--- src/rtl/btn_conditioner_pkg.sv ---
// btn_pkg: shared state type, default timing constants and sizing helper
// for the push-button conditioner.
package btn_pkg;

    typedef enum logic [1:0] {
        RELEASED     = 2'd0,
        PRESS_WAIT   = 2'd1,
        PRESSED      = 2'd2,
        RELEASE_WAIT = 2'd3
    } btn_state_t;

    localparam int DEBOUNCE_20MS_50MHZ = 1_000_000;
    localparam int REPEAT_DELAY_500MS  = 25_000_000;
    localparam int REPEAT_PERIOD_200MS = 10_000_000;

    // Counter width able to hold value-1, never narrower than one bit.
    function automatic int clog2_min1(input int value);
        return (value > 2) ? $clog2(value) : 1;
    endfunction

endpackage

--- src/rtl/btn_conditioner_if.sv ---
// Button bus between the raw pins (master side) and the conditioner (slave side).
interface btn_conditioner_if #(
    parameter int N_BTN = 3
);
    logic [N_BTN-1:0] btn_raw;
    logic [N_BTN-1:0] btn_level;
    logic [N_BTN-1:0] btn_pulse;

    modport master (output btn_raw, input btn_level, input btn_pulse);
    modport slave  (input btn_raw, output btn_level, output btn_pulse);
endinterface

--- src/rtl/btn_conditioner_channel.sv ---
// btn_channel: synchroniser, debounce FSM and press strobe for one button.
// Hold-to-repeat pulses are built only when BTN_AUTOREPEAT_EN is defined.
module btn_channel
    import btn_pkg::*;
#(
    parameter int DEBOUNCE_CYCLES = DEBOUNCE_20MS_50MHZ,
    parameter int ACTIVE_LOW      = 1,
    parameter int REPEAT_DELAY    = REPEAT_DELAY_500MS,
    parameter int REPEAT_PERIOD   = REPEAT_PERIOD_200MS
) (
    input  logic clk,
    input  logic rst,
    input  logic i_raw,
    output logic o_level,
    output logic o_pulse
);

    localparam int            CW       = clog2_min1(DEBOUNCE_CYCLES);
    localparam logic [CW-1:0] CNT_LAST = CW'(DEBOUNCE_CYCLES - 1);
    localparam logic          RAW_IDLE = (ACTIVE_LOW != 0);

    logic          r_sync1;
    logic          r_sync2;
    btn_state_t    r_state;
    logic [CW-1:0] r_cnt;
    logic          r_level;
    logic          r_pulse;

    logic          w_s;
    btn_state_t    w_next;
    logic [CW-1:0] w_cnt_next;
    logic          w_press_edge;
    logic          w_rep_fire;

    // Sync flops reset to the idle pin level so a held button is seen as a new press.
    always_ff @(posedge clk or negedge rst) begin
        if (!rst) begin
            r_sync1 <= RAW_IDLE;
            r_sync2 <= RAW_IDLE;
        end else begin
            r_sync1 <= i_raw;
            r_sync2 <= r_sync1;
        end
    end

    assign w_s = r_sync2 ^ RAW_IDLE;

    always_comb begin
        // NOTE: defaults first so every path assigns both outputs and no latch is inferred.
        w_next     = r_state;
        w_cnt_next = r_cnt;
        case (r_state)
            RELEASED: begin
                if (w_s) begin
                    w_next     = PRESS_WAIT;
                    w_cnt_next = '0;
                end
            end
            PRESS_WAIT: begin
                if (!w_s)                  w_next = RELEASED;
                else if (r_cnt == CNT_LAST) w_next = PRESSED;
                else                       w_cnt_next = r_cnt + CW'(1);
            end
            PRESSED: begin
                if (!w_s) begin
                    w_next     = RELEASE_WAIT;
                    w_cnt_next = '0;
                end
            end
            RELEASE_WAIT: begin
                if (w_s)                   w_next = PRESSED;
                else if (r_cnt == CNT_LAST) w_next = RELEASED;
                else                       w_cnt_next = r_cnt + CW'(1);
            end
            default: w_next = RELEASED;
        endcase
    end

    assign w_press_edge = (r_state == PRESS_WAIT) && (w_next == PRESSED);

`ifdef BTN_AUTOREPEAT_EN
    localparam int            RW = clog2_min1((REPEAT_DELAY > REPEAT_PERIOD) ? REPEAT_DELAY : REPEAT_PERIOD);
    localparam logic [RW-1:0] REP_FIRST_LAST = RW'(REPEAT_DELAY - 1);
    localparam logic [RW-1:0] REP_NEXT_LAST  = RW'(REPEAT_PERIOD - 1);

    logic [RW-1:0] r_rep_cnt;
    logic          r_rep_first;
    logic          w_rep_held;

    // Counts only while steadily held; frozen across a release bounce.
    assign w_rep_held = (r_state == PRESSED) && w_s;
    assign w_rep_fire = w_rep_held &&
                        (r_rep_cnt == (r_rep_first ? REP_FIRST_LAST : REP_NEXT_LAST));

    always_ff @(posedge clk or negedge rst) begin
        if (!rst) begin
            r_rep_cnt   <= '0;
            r_rep_first <= 1'b1;
        end else if (w_press_edge || (w_next == RELEASED)) begin
            r_rep_cnt   <= '0;
            r_rep_first <= 1'b1;
        end else if (w_rep_held) begin
            if (w_rep_fire) begin
                r_rep_cnt   <= '0;
                r_rep_first <= 1'b0;
            end else begin
                r_rep_cnt <= r_rep_cnt + RW'(1);
            end
        end
    end
`else
    assign w_rep_fire = 1'b0;
`endif

    always_ff @(posedge clk or negedge rst) begin
        if (!rst) begin
            r_state <= RELEASED;
            r_cnt   <= '0;
            r_level <= 1'b0;
            r_pulse <= 1'b0;
        end else begin
            // NOTE: non-blocking so every flop samples pre-edge values regardless of order.
            r_state <= w_next;
            r_cnt   <= w_cnt_next;
            r_level <= (w_next == PRESSED) || (w_next == RELEASE_WAIT);
            r_pulse <= w_press_edge || w_rep_fire;
        end
    end

    assign o_level = r_level;
    assign o_pulse = r_pulse;

endmodule

--- src/rtl/btn_conditioner.sv ---
// btn_conditioner: N_BTN independent debounced buttons with one-cycle press pulses.
// Define BTN_AUTOREPEAT_EN to add hold-to-repeat pulses.
module btn_conditioner
    import btn_pkg::*;
#(
    parameter int N_BTN           = 3,
    parameter int DEBOUNCE_CYCLES = DEBOUNCE_20MS_50MHZ,
    parameter int ACTIVE_LOW      = 1,
    parameter int REPEAT_DELAY    = REPEAT_DELAY_500MS,
    parameter int REPEAT_PERIOD   = REPEAT_PERIOD_200MS
) (
    input  logic               clk,
    input  logic               rst,
    btn_conditioner_if.slave   bus
);

    logic [N_BTN-1:0] w_level;
    logic [N_BTN-1:0] w_pulse;

    for (genvar g = 0; g < N_BTN; g++) begin : g_ch
        btn_channel #(
            .DEBOUNCE_CYCLES (DEBOUNCE_CYCLES),
            .ACTIVE_LOW      (ACTIVE_LOW),
            .REPEAT_DELAY    (REPEAT_DELAY),
            .REPEAT_PERIOD   (REPEAT_PERIOD)
        ) u_channel (
            .clk     (clk),
            .rst     (rst),
            .i_raw   (bus.btn_raw[g]),
            .o_level (w_level[g]),
            .o_pulse (w_pulse[g])
        );
    end

    assign bus.btn_level = w_level;
    assign bus.btn_pulse = w_pulse;

endmodule

--- src/flat_wrapper.sv ---
// flat-port wrapper written by rule: the top's interface ports become plain ports
module btn_conditioner_flat import btn_pkg::*;
#(
    parameter int N_BTN           = 3,
    parameter int DEBOUNCE_CYCLES = DEBOUNCE_20MS_50MHZ,
    parameter int ACTIVE_LOW      = 1,
    parameter int REPEAT_DELAY    = REPEAT_DELAY_500MS,
    parameter int REPEAT_PERIOD   = REPEAT_PERIOD_200MS
)
  (clk, rst, bus_btn_raw, bus_btn_level, bus_btn_pulse);
  btn_conditioner_if #(.N_BTN(N_BTN)) bus_i ();
  input  logic clk;
  input  logic rst;
  input wire logic [$bits(bus_i.btn_raw)-1:0] bus_btn_raw;
  output wire logic [$bits(bus_i.btn_level)-1:0] bus_btn_level;
  output wire logic [$bits(bus_i.btn_pulse)-1:0] bus_btn_pulse;
  assign bus_i.btn_raw = bus_btn_raw;
  assign bus_btn_level = bus_i.btn_level;
  assign bus_btn_pulse = bus_i.btn_pulse;
  btn_conditioner #(.N_BTN(N_BTN), .DEBOUNCE_CYCLES(DEBOUNCE_CYCLES), .ACTIVE_LOW(ACTIVE_LOW), .REPEAT_DELAY(REPEAT_DELAY), .REPEAT_PERIOD(REPEAT_PERIOD)) u_core (.clk(clk), .rst(rst), .bus(bus_i));
endmodule
--- config.mk ---
export PLATFORM = ihp-sg13g2
export DESIGN_NAME = btn_conditioner_flat
export DESIGN_NICKNAME = d
export VERILOG_FILES = /design/src/rtl/btn_conditioner_pkg.sv /design/src/rtl/btn_conditioner_if.sv /design/src/rtl/btn_conditioner_channel.sv /design/src/rtl/btn_conditioner.sv /design/src/flat_wrapper.sv
export SDC_FILE = /design/constraint.sdc
export NUM_CORES = 1
export LEC_CHECK = 0
export BUFFER_PORTS_ARGS = -buffer_cell sg13g2_buf_4
export CAP_MARGIN = 20
export CORE_UTILIZATION = 61
export DETAILED_ROUTE_END_ITERATION = 10
export PLACE_DENSITY_LB_ADDON = 0.1
export SLEW_MARGIN = 25
export SYNTH_ARGS = -nofsm -noshare
export SYNTH_HDL_FRONTEND = slang
export SYNTH_SLANG_ARGS = --single-unit
--- constraint.sdc ---
create_clock -name clk -period 2.3 [get_ports clk]
set_clock_uncertainty 0.2 [all_clocks]
set_input_delay 0.46 -clock clk [delete_from_list [all_inputs] [get_ports clk]]
set_output_delay 0.46 -clock clk [all_outputs]
set_load 0.02 [all_outputs]
Yosys cells after proc, flatten, opt, wreduce, memory -nomap -nowiden
Index checks and enable logic that the tools add are counted.
{"block": "classes", "addsub": 3, "reduce_logical": 12, "n_eq_ne": 30, "n_mux": 39}
{"op": "two-way mux 20 bit", "count": 15}
{"op": "one-hot mux 20 bit (4 select lines)", "count": 3}
{"op": "adder 20 x 1 -> 20 bit (second input constant)", "count": 3}
{"op": "== test 20 bit (second input constant)", "count": 3}
{"op": "two-way mux 2 bit", "count": 18}
{"op": "== test 2 bit (second input constant)", "count": 12}
{"op": "inequality test 2 bit (second input constant)", "count": 12}
{"op": "one-hot mux 2 bit (4 select lines)", "count": 3}
{"op": "AND reduction 4 bit", "count": 3}
{"op": "== test 2 x 1 -> 1 bit (second input constant)", "count": 3}
{"op": "zero test 2 bit", "count": 3}
{"op": "logical AND 1 bit", "count": 3}
{"op": "logical OR 1 bit", "count": 3}
{"block": "word_totals", "output_inout_bits": 6, "elab_cells": 102, "ff_bits": 78, "input_bits": 5}

Depth between registers and ports, before layout
Gate-level depths: netlist of run 1.
{"block": "depth", "ltp_word": 6, "depth_mapped": 6, "depth_no_buf": 5}

Cells and area by module
A second synthesis of run 1 with hierarchy kept.
{"block": "hier_totals", "hier_cells": 489, "area_unflattened_um2": 7821.7}
{"module": "btn_channel", "seq_area_each_um2": 1224.7, "area_each_um2": 2607.2, "n_inst": 3, "cells_per_inst": 163}

Least setup slack after synthesis of run 1
No wires, ideal clock.
{"block": "synth_path", "path_type": "reg-to-reg", "startpoint": "reg u_core.g_ch[1].u_channel.r_state[0]", "endpoint": "reg u_core.g_ch[1].u_channel.r_cnt[7]", "period_less_slack_ps": 1478, "arrival_ps": 1158, "setup_ps": 120, "path_buffers": 1, "slack_ps": 822, "required_time_ps": 1980, "stages_incl_launch_ff": 7, "path_cell_list": "dfrbpq_1 -> nor2b_1 -> nand4_1 -> nor4_2 -> nor3_2 -> buf_8 -> nor2_2"}
{"block": "synth_via", "elab_chain_len": 3, "word_cells_on_any_way": 10, "cone_classes": "7 x eq/ne; 1 x mux; 2 x reduce/logical"}
{"element": "from (decl)", "line_no": "btn_conditioner_channel.sv:24", "text": "btn_state_t r_state;"}
{"element": "from (signal assigned)", "line_no": "btn_conditioner_channel.sv:123", "text": "r_state <= w_next;"}
{"element": "== test 2 x 1 -> 1 bit (tied with other cells)", "line_no": "btn_conditioner_channel.sv:52", "text": "case (r_state)"}
{"element": "inequality test 2 bit (no line)"}
{"element": "AND reduction 4 bit (no line)"}
{"element": "to (signal assigned)", "line_no": "btn_conditioner_channel.sv:124", "text": "r_cnt <= w_cnt_next;"}
{"element": "to (decl)", "line_no": "btn_conditioner_channel.sv:25", "text": "logic [CW-1:0] r_cnt;"}
Several ways; a longest one is shown, not always the timed one.
A chain may end at the register's enable or synchronous reset.

Worst setup path in the final report of run 1
{"block": "layout_path", "startpoint": "reg u_core.g_ch[0].u_channel.r_cnt[0]", "endpoint": "reg u_core.g_ch[0].u_channel.r_cnt[18]"}
{"block": "layout_via", "elab_chain_len": 4, "word_cells_on_any_way": 6, "cone_classes": "1 x add/sub; 1 x eq/ne; 4 x mux"}
{"element": "from (decl)", "line_no": "btn_conditioner_channel.sv:25"}
{"element": "from (signal assigned)", "line_no": "btn_conditioner_channel.sv:124"}
{"element": "adder 20 x 1 -> 20 bit or == test 20 bit (tied branches)"}
{"element": "two-way mux 20 bit (*)", "line_no": "btn_conditioner_channel.sv:61, btn_conditioner_channel.sv:72"}
{"element": "two-way mux 20 bit (on tied branches)", "line_no": "btn_conditioner_channel.sv:71, btn_conditioner_channel.sv:60"}
{"element": "one-hot mux 20 bit (4 select lines) (*)", "line_no": "btn_conditioner_channel.sv:52"}
Mark *: on every way between the ends. The rest lies on a longest branch, timed or not. The select of a mux whose other input is x is not followed.

==> impl_metrics.ini, run 1 <==
[status]
outcome = complete, but fails checks
violations = fanout limit

[logic_synthesis]
syn_area_sq_um = 6984
yosysWarnings = 1
synth_seq_cells = 75
synth_fp_nets = 407
syn_area_per_cell_sq_um = 17.37
synth_seq_area_share_pct = 52.61
synth_cell_types = 31
netlist_instances = 402

[clock_tree]
hold_buffers = 2
cts-root-buf = buf_4
clock_tree.buffer_depth = 2
htreeDepth = 4
cts_resized = 0
cts_buffers = 17
cts_sinks = 75
clkTransAtPathRegs_ns = 0.03
clk_latency_ns = 0.33
cts_tree = built
cts_setup_buffers = 0

[floorplan]
initial_utilization_pct = 64.21
coreArea_sq_um = 10880
tap_cells = 0
io_pins = 11
dieArea_sq_um = 20160
rows = 27
fp.dieW_um = 142.0
die_y_um = 142.0

[setup_path]
cp-startpoint = u_core.g_ch[0].u_channel.r_cnt[0]
end_kind = flop
r2r-start = u_core.g_ch[0].u_channel.r_cnt[0]
critical_path_class = flop to flop
crit_end = u_core.g_ch[0].u_channel.r_cnt[18]
r2r_cells = 6
crit_required_ns = 2.30
critPathLaunchType = flop
r2r_end = u_core.g_ch[0].u_channel.r_cnt[18]
crit_arrival_ns = 1.74
crit_fanout = 8
r2r_slack_ns = 0.57

[final_layout]
final_cell_mix = 75 x dfrbpq_1, 40 x nor2_1, 34 x xor2_1
n_fill_cell = 476
syn_to_final_growth_pct = 8.756
drive_gt1_share_pct = 11.34
final_common_cell = dfrbpq_1
num-nets-final = 443
n_antenna_cell = 0
final_area_sq_um = 7595

[grt]
antenna_found_initial = 0
grt_pass1_wl_mm = 16.06
overflow = 0
grt_max_degree = 17
grt_pass1_vias = 2809
grt_use_total_pct = 6.830

[timing]
finalCritPeriodShare_pct = 75.38
min_period_ns = 1.734
maxSlewHeadroom_pct = 82.60
hold_viol_final = 0
maxSlewViolCount = 0
max_slew.worst_pin.slew_ns = 0.4362
setup_violations = 0
rsz0062_at_grt = false
fmax_ghz = 0.5768
tns_ns = 0
drv_fanout = 1

[routing]
routed_wirelength_mm = 9.145
drt_pass1_iterations = 4
drc_errors = 0
via_count = 2760
drtIter0Drc = 205
ant_nets = 0
routed_via_density = 6.259
wl_per_cell_um = 20.74

[placement]
place_congestion = 0.4602
placed_area_sq_um = 7143
portBuffers = 10
dp_hpwl_mm = 6.779

[power]
leakage_nw = 252.1
fin_total_pwr_mw = 2.779
peakVddDrop_mv = 2.121
power.density_nw_per_um2 = 365.9

[min_path]
min_path_type = flop to flop

[run]
drv_cap = 0
worst min path at each step:
stage / start / endpoint / cells after the start
2_1_floorplan: u_core.g_ch[0].u_channel.r_sync1 / u_core.g_ch[0].u_channel.r_sync2 / 0
3_3_place_gp: u_core.g_ch[2].u_channel.r_sync1 / u_core.g_ch[2].u_channel.r_sync2 / 0
3_5_place_dp: u_core.g_ch[2].u_channel.r_sync1 / u_core.g_ch[2].u_channel.r_sync2 / 0
4_1_cts: u_core.g_ch[0].u_channel.r_sync1 / u_core.g_ch[0].u_channel.r_sync2 / 0
5_1_grt: u_core.g_ch[0].u_channel.r_sync1 / u_core.g_ch[0].u_channel.r_sync2 / 0
6_report: u_core.g_ch[0].u_channel.r_sync1 / u_core.g_ch[0].u_channel.r_sync2 / 0
kinds of logic (layout without fill, tap and decap cells):
group / after synthesis / in the layout / synth area share [%]
and+or+nand+nor: 200 / 200 / 27.70
DFF: 75 / 75 / 52.61
AOI/OAI and AO/OA: 48 / 48 / 6.521
xor gates and xnor gates: 42 / 42 / 8.730
buffers and inverters: 33 / 72 / 3.403
muxes: 4 / 4 / 1.039
synth_stat cells:
| master | count | area [sq um] |
|---|---|---|
| nand4_1 | 23 | 250.4 |
| a21oi_1 | 10 | 90.72 |
| xor2_1 | 34 | 493.5 |
| nor4_1 | 3 | 32.66 |
| nor2b_1 | 15 | 136.1 |
| xnor2_1 | 8 | 116.1 |
| and2_1 | 9 | 81.65 |
| nand3_1 | 22 | 199.6 |
| buf_8 | 1 | 23.59 |
| a21o_1 | 5 | 63.50 |
| nor3_1 | 14 | 127.0 |
| nor2_2 | 11 | 119.8 |
| nand2_1 | 20 | 145.2 |
| buf_1 | 15 | 108.9 |
| buf_2 | 1 | 9.072 |
| a22oi_1 | 1 | 10.85 |
| and3_1 | 6 | 76.20 |
| buf_4 | 1 | 14.52 |
| nor4_2 | 5 | 108.9 |
| or4_1 | 1 | 14.52 |
| dfrbpq_1 | 75 | 3674 |
| nand2b_1 | 12 | 108.9 |
| and4_1 | 5 | 72.58 |
| or2_1 | 6 | 54.43 |
| nor2_1 | 40 | 290.3 |
| o21ai_1 | 32 | 290.3 |
| nor3_2 | 4 | 65.32 |
| inv_1 | 15 | 81.65 |
| nand3b_1 | 3 | 38.10 |
| nor2b_2 | 1 | 12.70 |
| mux2_1 | 4 | 72.58 |
worst max-delay path, stage by stage, from the launching register on:
cell	delay, ns
dfrbpq_1	0.23
nand4_1	0.32
nor3_2	0.30
buf_1	0.22
nand4_1	0.15
xor2_1	0.13
nor2_1	0.06
power by group:
| group | internal [mW] | switching [mW] |
|---|---|---|
| registers | 1.81 | 0.0288 |
| clock network | 0.529 | 0.326 |
| logic | 0.0345 | 0.0512 |
| total | 2.37 | 0.406 |
through the flow:
| stage | std cells | worst slack [ns] | hold slack, ns | utilization, % |
|---|---|---|---|---|
| final | 441 | 0.5662 | 0.003326 | 69.84 |
| after global placement | 417 | 0.6548 | -0.01598 | 65.68 |
| after global routing | 441 | 0.3809 | 0.007429 | 69.84 |
| after detailed placement | 417 | 0.6109 | -0.01578 | 65.68 |
| after CTS | 441 | 0.6011 | 0.003673 | 69.84 |
| after floorplan | 402 | 0.8219 | -0.01642 | - |
flip-flops by register name, summed over array words and instances (netlist names):
register                       flops
u_core.g_ch.u_channel.o_level      3
u_core.g_ch.u_channel.r_sync1      3
u_core.g_ch.u_channel.r_cnt       60
u_core.g_ch.u_channel.r_sync2      3
u_core.g_ch.u_channel.r_state      3
u_core.g_ch.u_channel.o_pulse      3
final cells by class:
type	count	area [sq um]	area share, %
repair buffers	35	348.4	4.587
clock inverters	5	27.22	0.3583
inverters	15	81.65	1.075
flip-flops and latches	75	3674	48.38
clock buffers	17	391.9	5.160
multi-input cells	294	3072	40.44
metal layers:
metal   up-vias  wire length [um]  global-route usage [%]  share of wire [%]
Metal5        -                 0                       0                  0
Metal4        0               119                       0                1.3
Metal3       34              3950                   10.28                 43
Metal2     1218              5075                   17.90                 55
Metal1     1508                 -                       -                  -
No activity file was read; power rests on OpenSTA's default activity.
==> run 2, diff against run 1 <==
clock period = 1.7 ns   (was 2.3 ns; I/O delays follow)
==> impl_metrics.ini, run 2 (synthesis gave the netlist of run 1 again) <==
[routing]
wl_per_cell_um = 21.54
route.layer.metal2.wl_mm = 5.547
ant_nets = 0
routed_wirelength_mm = 9.867
drtIter0Drc = 217
drt_pass1_iterations = 4
drc_errors = 0
metal3WireLength_mm = 4.153
routed_via_density = 6.236
via_count = 2856
highest_layer = Metal4
dr_wl_metal4_um = 165

[clock_tree]
clock_tree.buffer_depth = 2
clk_latency_ns = 0.33
cts_buffers = 17
htreeDepth = 4
cts_sinks = 75
cts-root-buf = buf_4
cts_resized = 0
cts_tree = built
clkTransAtPathRegs_ns = 0.03
hold_buffers = 6
cts_setup_buffers = 0

[floorplan]
tap_cells = 0
io_pins = 11
rows = 27
fp.dieW_um = 142.0
dieArea_sq_um = 20160
initial_utilization_pct = 64.21
coreArea_sq_um = 10880
die_y_um = 142.0

[timing]
fmax_ghz = 0.6513
rsz0062_at_grt = false
setup_violations = 0
max_slew.worst_pin.slew_ns = 0.4360
tns_ns = 0
drv_fanout = 1
maxSlewViolCount = 0
hold_viol_final = 0
finalCritPeriodShare_pct = 90.32
min_period_ns = 1.535
maxSlewHeadroom_pct = 82.61
setup_slack_ns = 0.1646

[status]
violations = fanout limit
outcome = complete, but fails checks

[final_layout]
largest_register_ffs = 60
syn_to_final_growth_pct = 11.28
final_cell_mix = 75 x dfrbpq_1, 40 x nor2_1, 34 x xor2_1
final_common_cell = dfrbpq_1
n_antenna_cell = 0
num-nets-final = 460
n_fill_cell = 479
final_area_sq_um = 7771
drive_gt1_share_pct = 11.57
regMostFlops = u_core.g_ch.u_channel.r_cnt

[power]
swShare_pct = 14.78
power_switching_mw = 0.5581
leakage_nw = 240.3
internal_power_mw = 3.219
p_comb_share_pct = 3.4
clkPwrFrac_pct = 30.8
p_seq_share_pct = 65.8
power.density_nw_per_um2 = 486.1
peakVddDrop_mv = 8.519

[placement]
place_ws_ns = 0.1886
placed_area_sq_um = 7254
place_congestion = 0.4595
dp_hpwl_mm = 7.158
portBuffers = 10

[setup_path]
crit_required_ns = 1.70
end_kind = flop
critPathLaunchType = flop
critical_path_class = flop to flop
crit_fanout = 8
crit_arrival_ns = 1.54

[grt]
grt_use_total_pct = 7.491
grt_pass1_wl_mm = 17.57
overflow = 0
grt_pass1_vias = 3036
grt_max_degree = 17
antenna_found_initial = 0

[run]
drv_cap = 0

[min_path]
min_path_type = flop to flop
run 2: cell count changes in the layout (fill, tap and decap cells not counted):
cell / change
dlygate4sd3_1: +4
buf_2: +1
buf_4: +2
buf_1: +10
run 2: cell type report:
| cell class | count | area, sq um | area share, % |
|---|---|---|---|
| Multi-Input combinational cell | 294 | 3072 | 39.53 |
| Timing Repair Buffer | 52 | 524.4 | 6.748 |
| Sequential cell | 75 | 3674 | 47.28 |
| Clock buffer | 17 | 391.9 | 5.043 |
| Clock inverter | 5 | 27.22 | 0.3502 |
| Inverter | 15 | 81.65 | 1.051 |
run 2: final timing paths:
| path | from | to | slack (ns) | cells past startpoint |
|---|---|---|---|---|
| worst max register to register | u_core.g_ch[0].u_channel.r_cnt[0] | u_core.g_ch[0].u_channel.r_cnt[10] | 0.16 | 6 |
| worst min register to register | u_core.g_ch[0].u_channel.r_sync2 | u_core.g_ch[0].u_channel.o_pulse | 0.11 | 2 |
| min in group asynchronous | rst | u_core.g_ch[2].u_channel.r_cnt[14] | 0.14 | 2 |
| worst min-delay path | u_core.g_ch[0].u_channel.r_sync2 | u_core.g_ch[0].u_channel.o_pulse | 0.11 | 2 |
| worst max-delay path | u_core.g_ch[0].u_channel.r_cnt[0] | u_core.g_ch[0].u_channel.r_cnt[10] | 0.16 | 6 |
| max in group asynchronous | rst | u_core.g_ch[0].u_channel.r_cnt[12] | 0.86 | 3 |
run 2: power by group through the flow:
stage	Sequential (mW)	Clock (mW)	Combinational [mW]
CTS	2.48	1.19	0.131
global route	2.49	1.27	0.148
finish	2.48	1.16	0.130
floorplan	2.50	0	0.0707
global placement	2.51	0	0.119
detailed placement	2.51	0	0.121
run 2: per-stage QoR:
stage	power (mW)	util, %	hold slack (ns)	cells
after floorplan	2.570	-	-0.01642	402
after global placement	2.625	66.70	-0.01559	430
after detailed placement	2.628	66.70	-0.01194	430
after CTS	3.800	71.45	0.1083	458
after global routing	3.901	71.45	0.1265	458
final	3.777	71.45	0.1085	458
run 2: worst max-delay path, cell delays in order, from the launching register on:
cell and delay (ns):
dfrbpq_1 0.22, nand4_1 0.18, buf_1 0.15, nor4_2 0.23, nor3_1 0.20, buf_2 0.15, nor2_1 0.07
run 2: layer usage:
| layer | vias up | track usage (%) |
|---|---|---|
| Metal5 | - | 0 |
| Metal4 | 0 | 0 |
| Metal3 | 33 | 11.47 |
| Metal2 | 1274 | 19.38 |
| Metal1 | 1549 | - |
==> run 3, diff against run 2 <==
ABC_AREA = 1   (was unset)
CORE_UTILIZATION = 60   (was 61)
==> impl_metrics.ini, run 3 <==
[setup_path]
crit_required_ns = 1.71
end_kind = flop
crit_fanout = 4
critPathLaunchType = flop
critical_path_class = flop to flop
crit_arrival_ns = 1.75

[power]
fin_total_pwr_mw = 3.824
leakage_nw = 203.4
power.density_nw_per_um2 = 502.6
swShare_pct = 14.92
internal_power_mw = 3.253
p_seq_share_pct = 65.3
p_comb_share_pct = 4.2
power_switching_mw = 0.5705
peakVddDrop_mv = 5.437
clkPwrFrac_pct = 30.5

[final_layout]
regMostFlops = u_core.g_ch.u_channel.r_cnt
final_cell_mix = 69 x dfrbpq_1, 67 x inv_1, 59 x nor2_1
largest_register_ffs = 60
final_common_cell = dfrbpq_1
fin_util_pct = 75.36
drive_gt1_share_pct = 18.20
num-nets-final = 502
n_antenna_cell = 0
syn_to_final_growth_pct = 19.56

[routing]
drc_errors = 0
via_count = 2880
drtIter0Drc = 190
routed_via_density = 5.760
wl_per_cell_um = 19.11
ant_nets = 0
drt_pass1_iterations = 4
routed_wirelength_mm = 9.554

[logic_synthesis]
syn_area_sq_um = 6363
synth_seq_cells = 75
muxShareOfSynthArea_pct = 0
synth_common_cells = 75 x dfrbpq_1, 69 x nor2_1, 64 x inv_1, 51 x nand2_1, 44 x nor3_1
synthXorXnorAreaFrac_pct = 0.6843
yosys.area_share.simple_pct = 29.23
netlist.area_leader.share_pct = 57.74
synth_seq_area_share_pct = 57.74
synth_cell_types = 24
synth_top_cell_by_area = dfrbpq_1
netlist_instances = 409
synth_comb_area_leader = simple AND/OR/NAND/NOR gates
synth_fp_nets = 414
yosysWarnings = 1
synth_compound_area_share_pct = 5.703
ys.flop_type = dfrbpq_1
syn_area_per_cell_sq_um = 15.56
synth.most_common_cell = dfrbpq_1
synth.area.top_cells = dfrbpq_1 58%, nor2_1 7.9%, nor3_1 6.3%, nand2_1 5.8%, inv_1 5.5%

[placement]
portBuffers = 10
place_ws_ns = -0.06099
place_congestion = 0.4797
dp_hpwl_mm = 6.973

[run]
drv_cap = 0

[floorplan]
io_pins = 11
rows = 26
coreArea_sq_um = 10100
initial_utilization_pct = 63.03
fp.dieW_um = 138.0
die_y_um = 138.0
tap_cells = 0
dieArea_sq_um = 19040

[timing]
fmax_ghz = 0.5746
drv_fanout = 1
min_period_ns = 1.740
maxSlewHeadroom_pct = 89.94
maxSlewViolCount = 0
setup_violations = 3
rsz0062_at_grt = true
setup_slack_ns = -0.04030
hold_viol_final = 0
finalCritPeriodShare_pct = 102.4
max_slew.worst_pin.slew_ns = 0.2523

[grt]
grt_use_total_pct = 7.278
grt_pass1_vias = 2860
grt_pass1_wl_mm = 16.08
overflow = 0
grt_max_degree = 17
antenna_found_initial = 0

[status]
violations = fanout limit, setup timing
outcome = complete, but fails checks

[min_path]
min_path_type = flop to flop

[clock_tree]
clock_tree.buffer_depth = 2
clkTransAtPathRegs_ns = 0.03
clk_latency_ns = 0.34
htreeDepth = 4
cts_tree = built
cts-root-buf = buf_4
cts_sinks = 75
cts_buffers = 17
==> run 3: cell types whose count changed in the layout (fill, tap and decap cells not counted), moves of 14 or more <==
cell	previous run	this run
nor2_1	40	59
o21ai_1	32	10
nor3_1	14	36
xor2_1	34	3
nand2_1	20	43
nand4_1	23	9
buf_1	31	49
inv_1	20	67
==> run 3: cells by family (layout without fill, tap and decap cells) <==
family,Yosys count,in the layout
and+or+nand+nor,220,220
DFF,75,75
buffers and inverters,74,165
AOI/OAI and AO/OA,37,37
xor gates and xnor gates,3,3
==> run 3: timing repair <==
action | CTS | global route
pin swaps | 0 | 11
setup buffers | 1 | 14
cloned | 0 | 0
endpoints found under the hold margin | 6 | 0
hold buffers | 5 | 0
resized for setup | 3 | 44
endpoints found under the setup margin | 5 | 46
==> run 3: critical path: stages (launching register included) <==
cell and delay (ns):
dfrbpq_1 0.19, nand3_1 0.12, nor2_2 0.09, nand2_2 0.06, nor2_2 0.07, nand2_2 0.06, nor2_2 0.07, nand2_2 0.06
nor2_2 0.06, nand4_1 0.14, nor2_2 0.08, nand3_1 0.09, buf_4 0.11, nor2_2 0.08, nand2b_1 0.08, nand2_1 0.04
nor2_1 0.03
==> run 3: path summary, 6_finish.rpt <==
| check | from | to | slack (ns) | cells after the start |
|---|---|---|---|---|
| max in group asynchronous | rst | u_core.g_ch[0].u_channel.r_cnt[6] | 0.49 | 4 |
| setup reg to reg | u_core.g_ch[1].u_channel.r_cnt[1] | u_core.g_ch[1].u_channel.r_cnt[19] | -0.04 | 16 |
| hold reg to reg | u_core.g_ch[0].u_channel.r_sync1 | u_core.g_ch[0].u_channel.r_sync2 | 0.0002 | 0 |
| hold / removal | u_core.g_ch[0].u_channel.r_sync1 | u_core.g_ch[0].u_channel.r_sync2 | 0.0002 | 0 |
| min in group asynchronous | rst | u_core.g_ch[0].u_channel.r_cnt[19] | 0.37 | 2 |
| setup / recovery | u_core.g_ch[1].u_channel.r_cnt[1] | u_core.g_ch[1].u_channel.r_cnt[19] | -0.04 | 16 |
==> run 3: metrics by stage <==
step / hold WS (ns) / instances / instance area (sq um) / TNS [ns]
after floorplan: -0.01642 / 409 / 6363 / 0
after global placement: -0.01517 / 458 / 6813 / 0
after detailed placement: -0.01496 / 458 / 6813 / -0.1001
after CTS: 0.003077 / 486 / 7343 / 0
after global routing: 0.006912 / 500 / 7608 / -1.441
final: 0.0001923 / 500 / 7608 / -0.07485
==> run 3: layer usage <==
metal   vias to the layer above  global-route usage (%)  wire length [um]
Metal4                        3                       0               357
Metal1                     1564                       -                 -
Metal2                     1249                   18.27              5005
Metal5                        -                       0                35
Metal3                       64                   11.66              4155
==> run 3: final cells by class <==
class | instances | area (sq um)
clock buffer | 17 | 391.9
clock inverter | 5 | 27.22
fill | 421 | 2488
inverter | 64 | 352.0
multi-input combinational | 260 | 2413
sequential | 75 | 3685
timing repair buffer | 79 | 738.5
==> run 3: power by group through the flow <==
stage	logic, mW	clock network, mW	registers [mW]
3_5_place_dp	0.143	0	2.51
4_1_cts	0.152	1.19	2.49
2_1_floorplan	0.0718	0	2.51
6_report	0.162	1.17	2.50
5_1_grt	0.185	1.27	2.50
3_3_place_gp	0.139	0	2.51
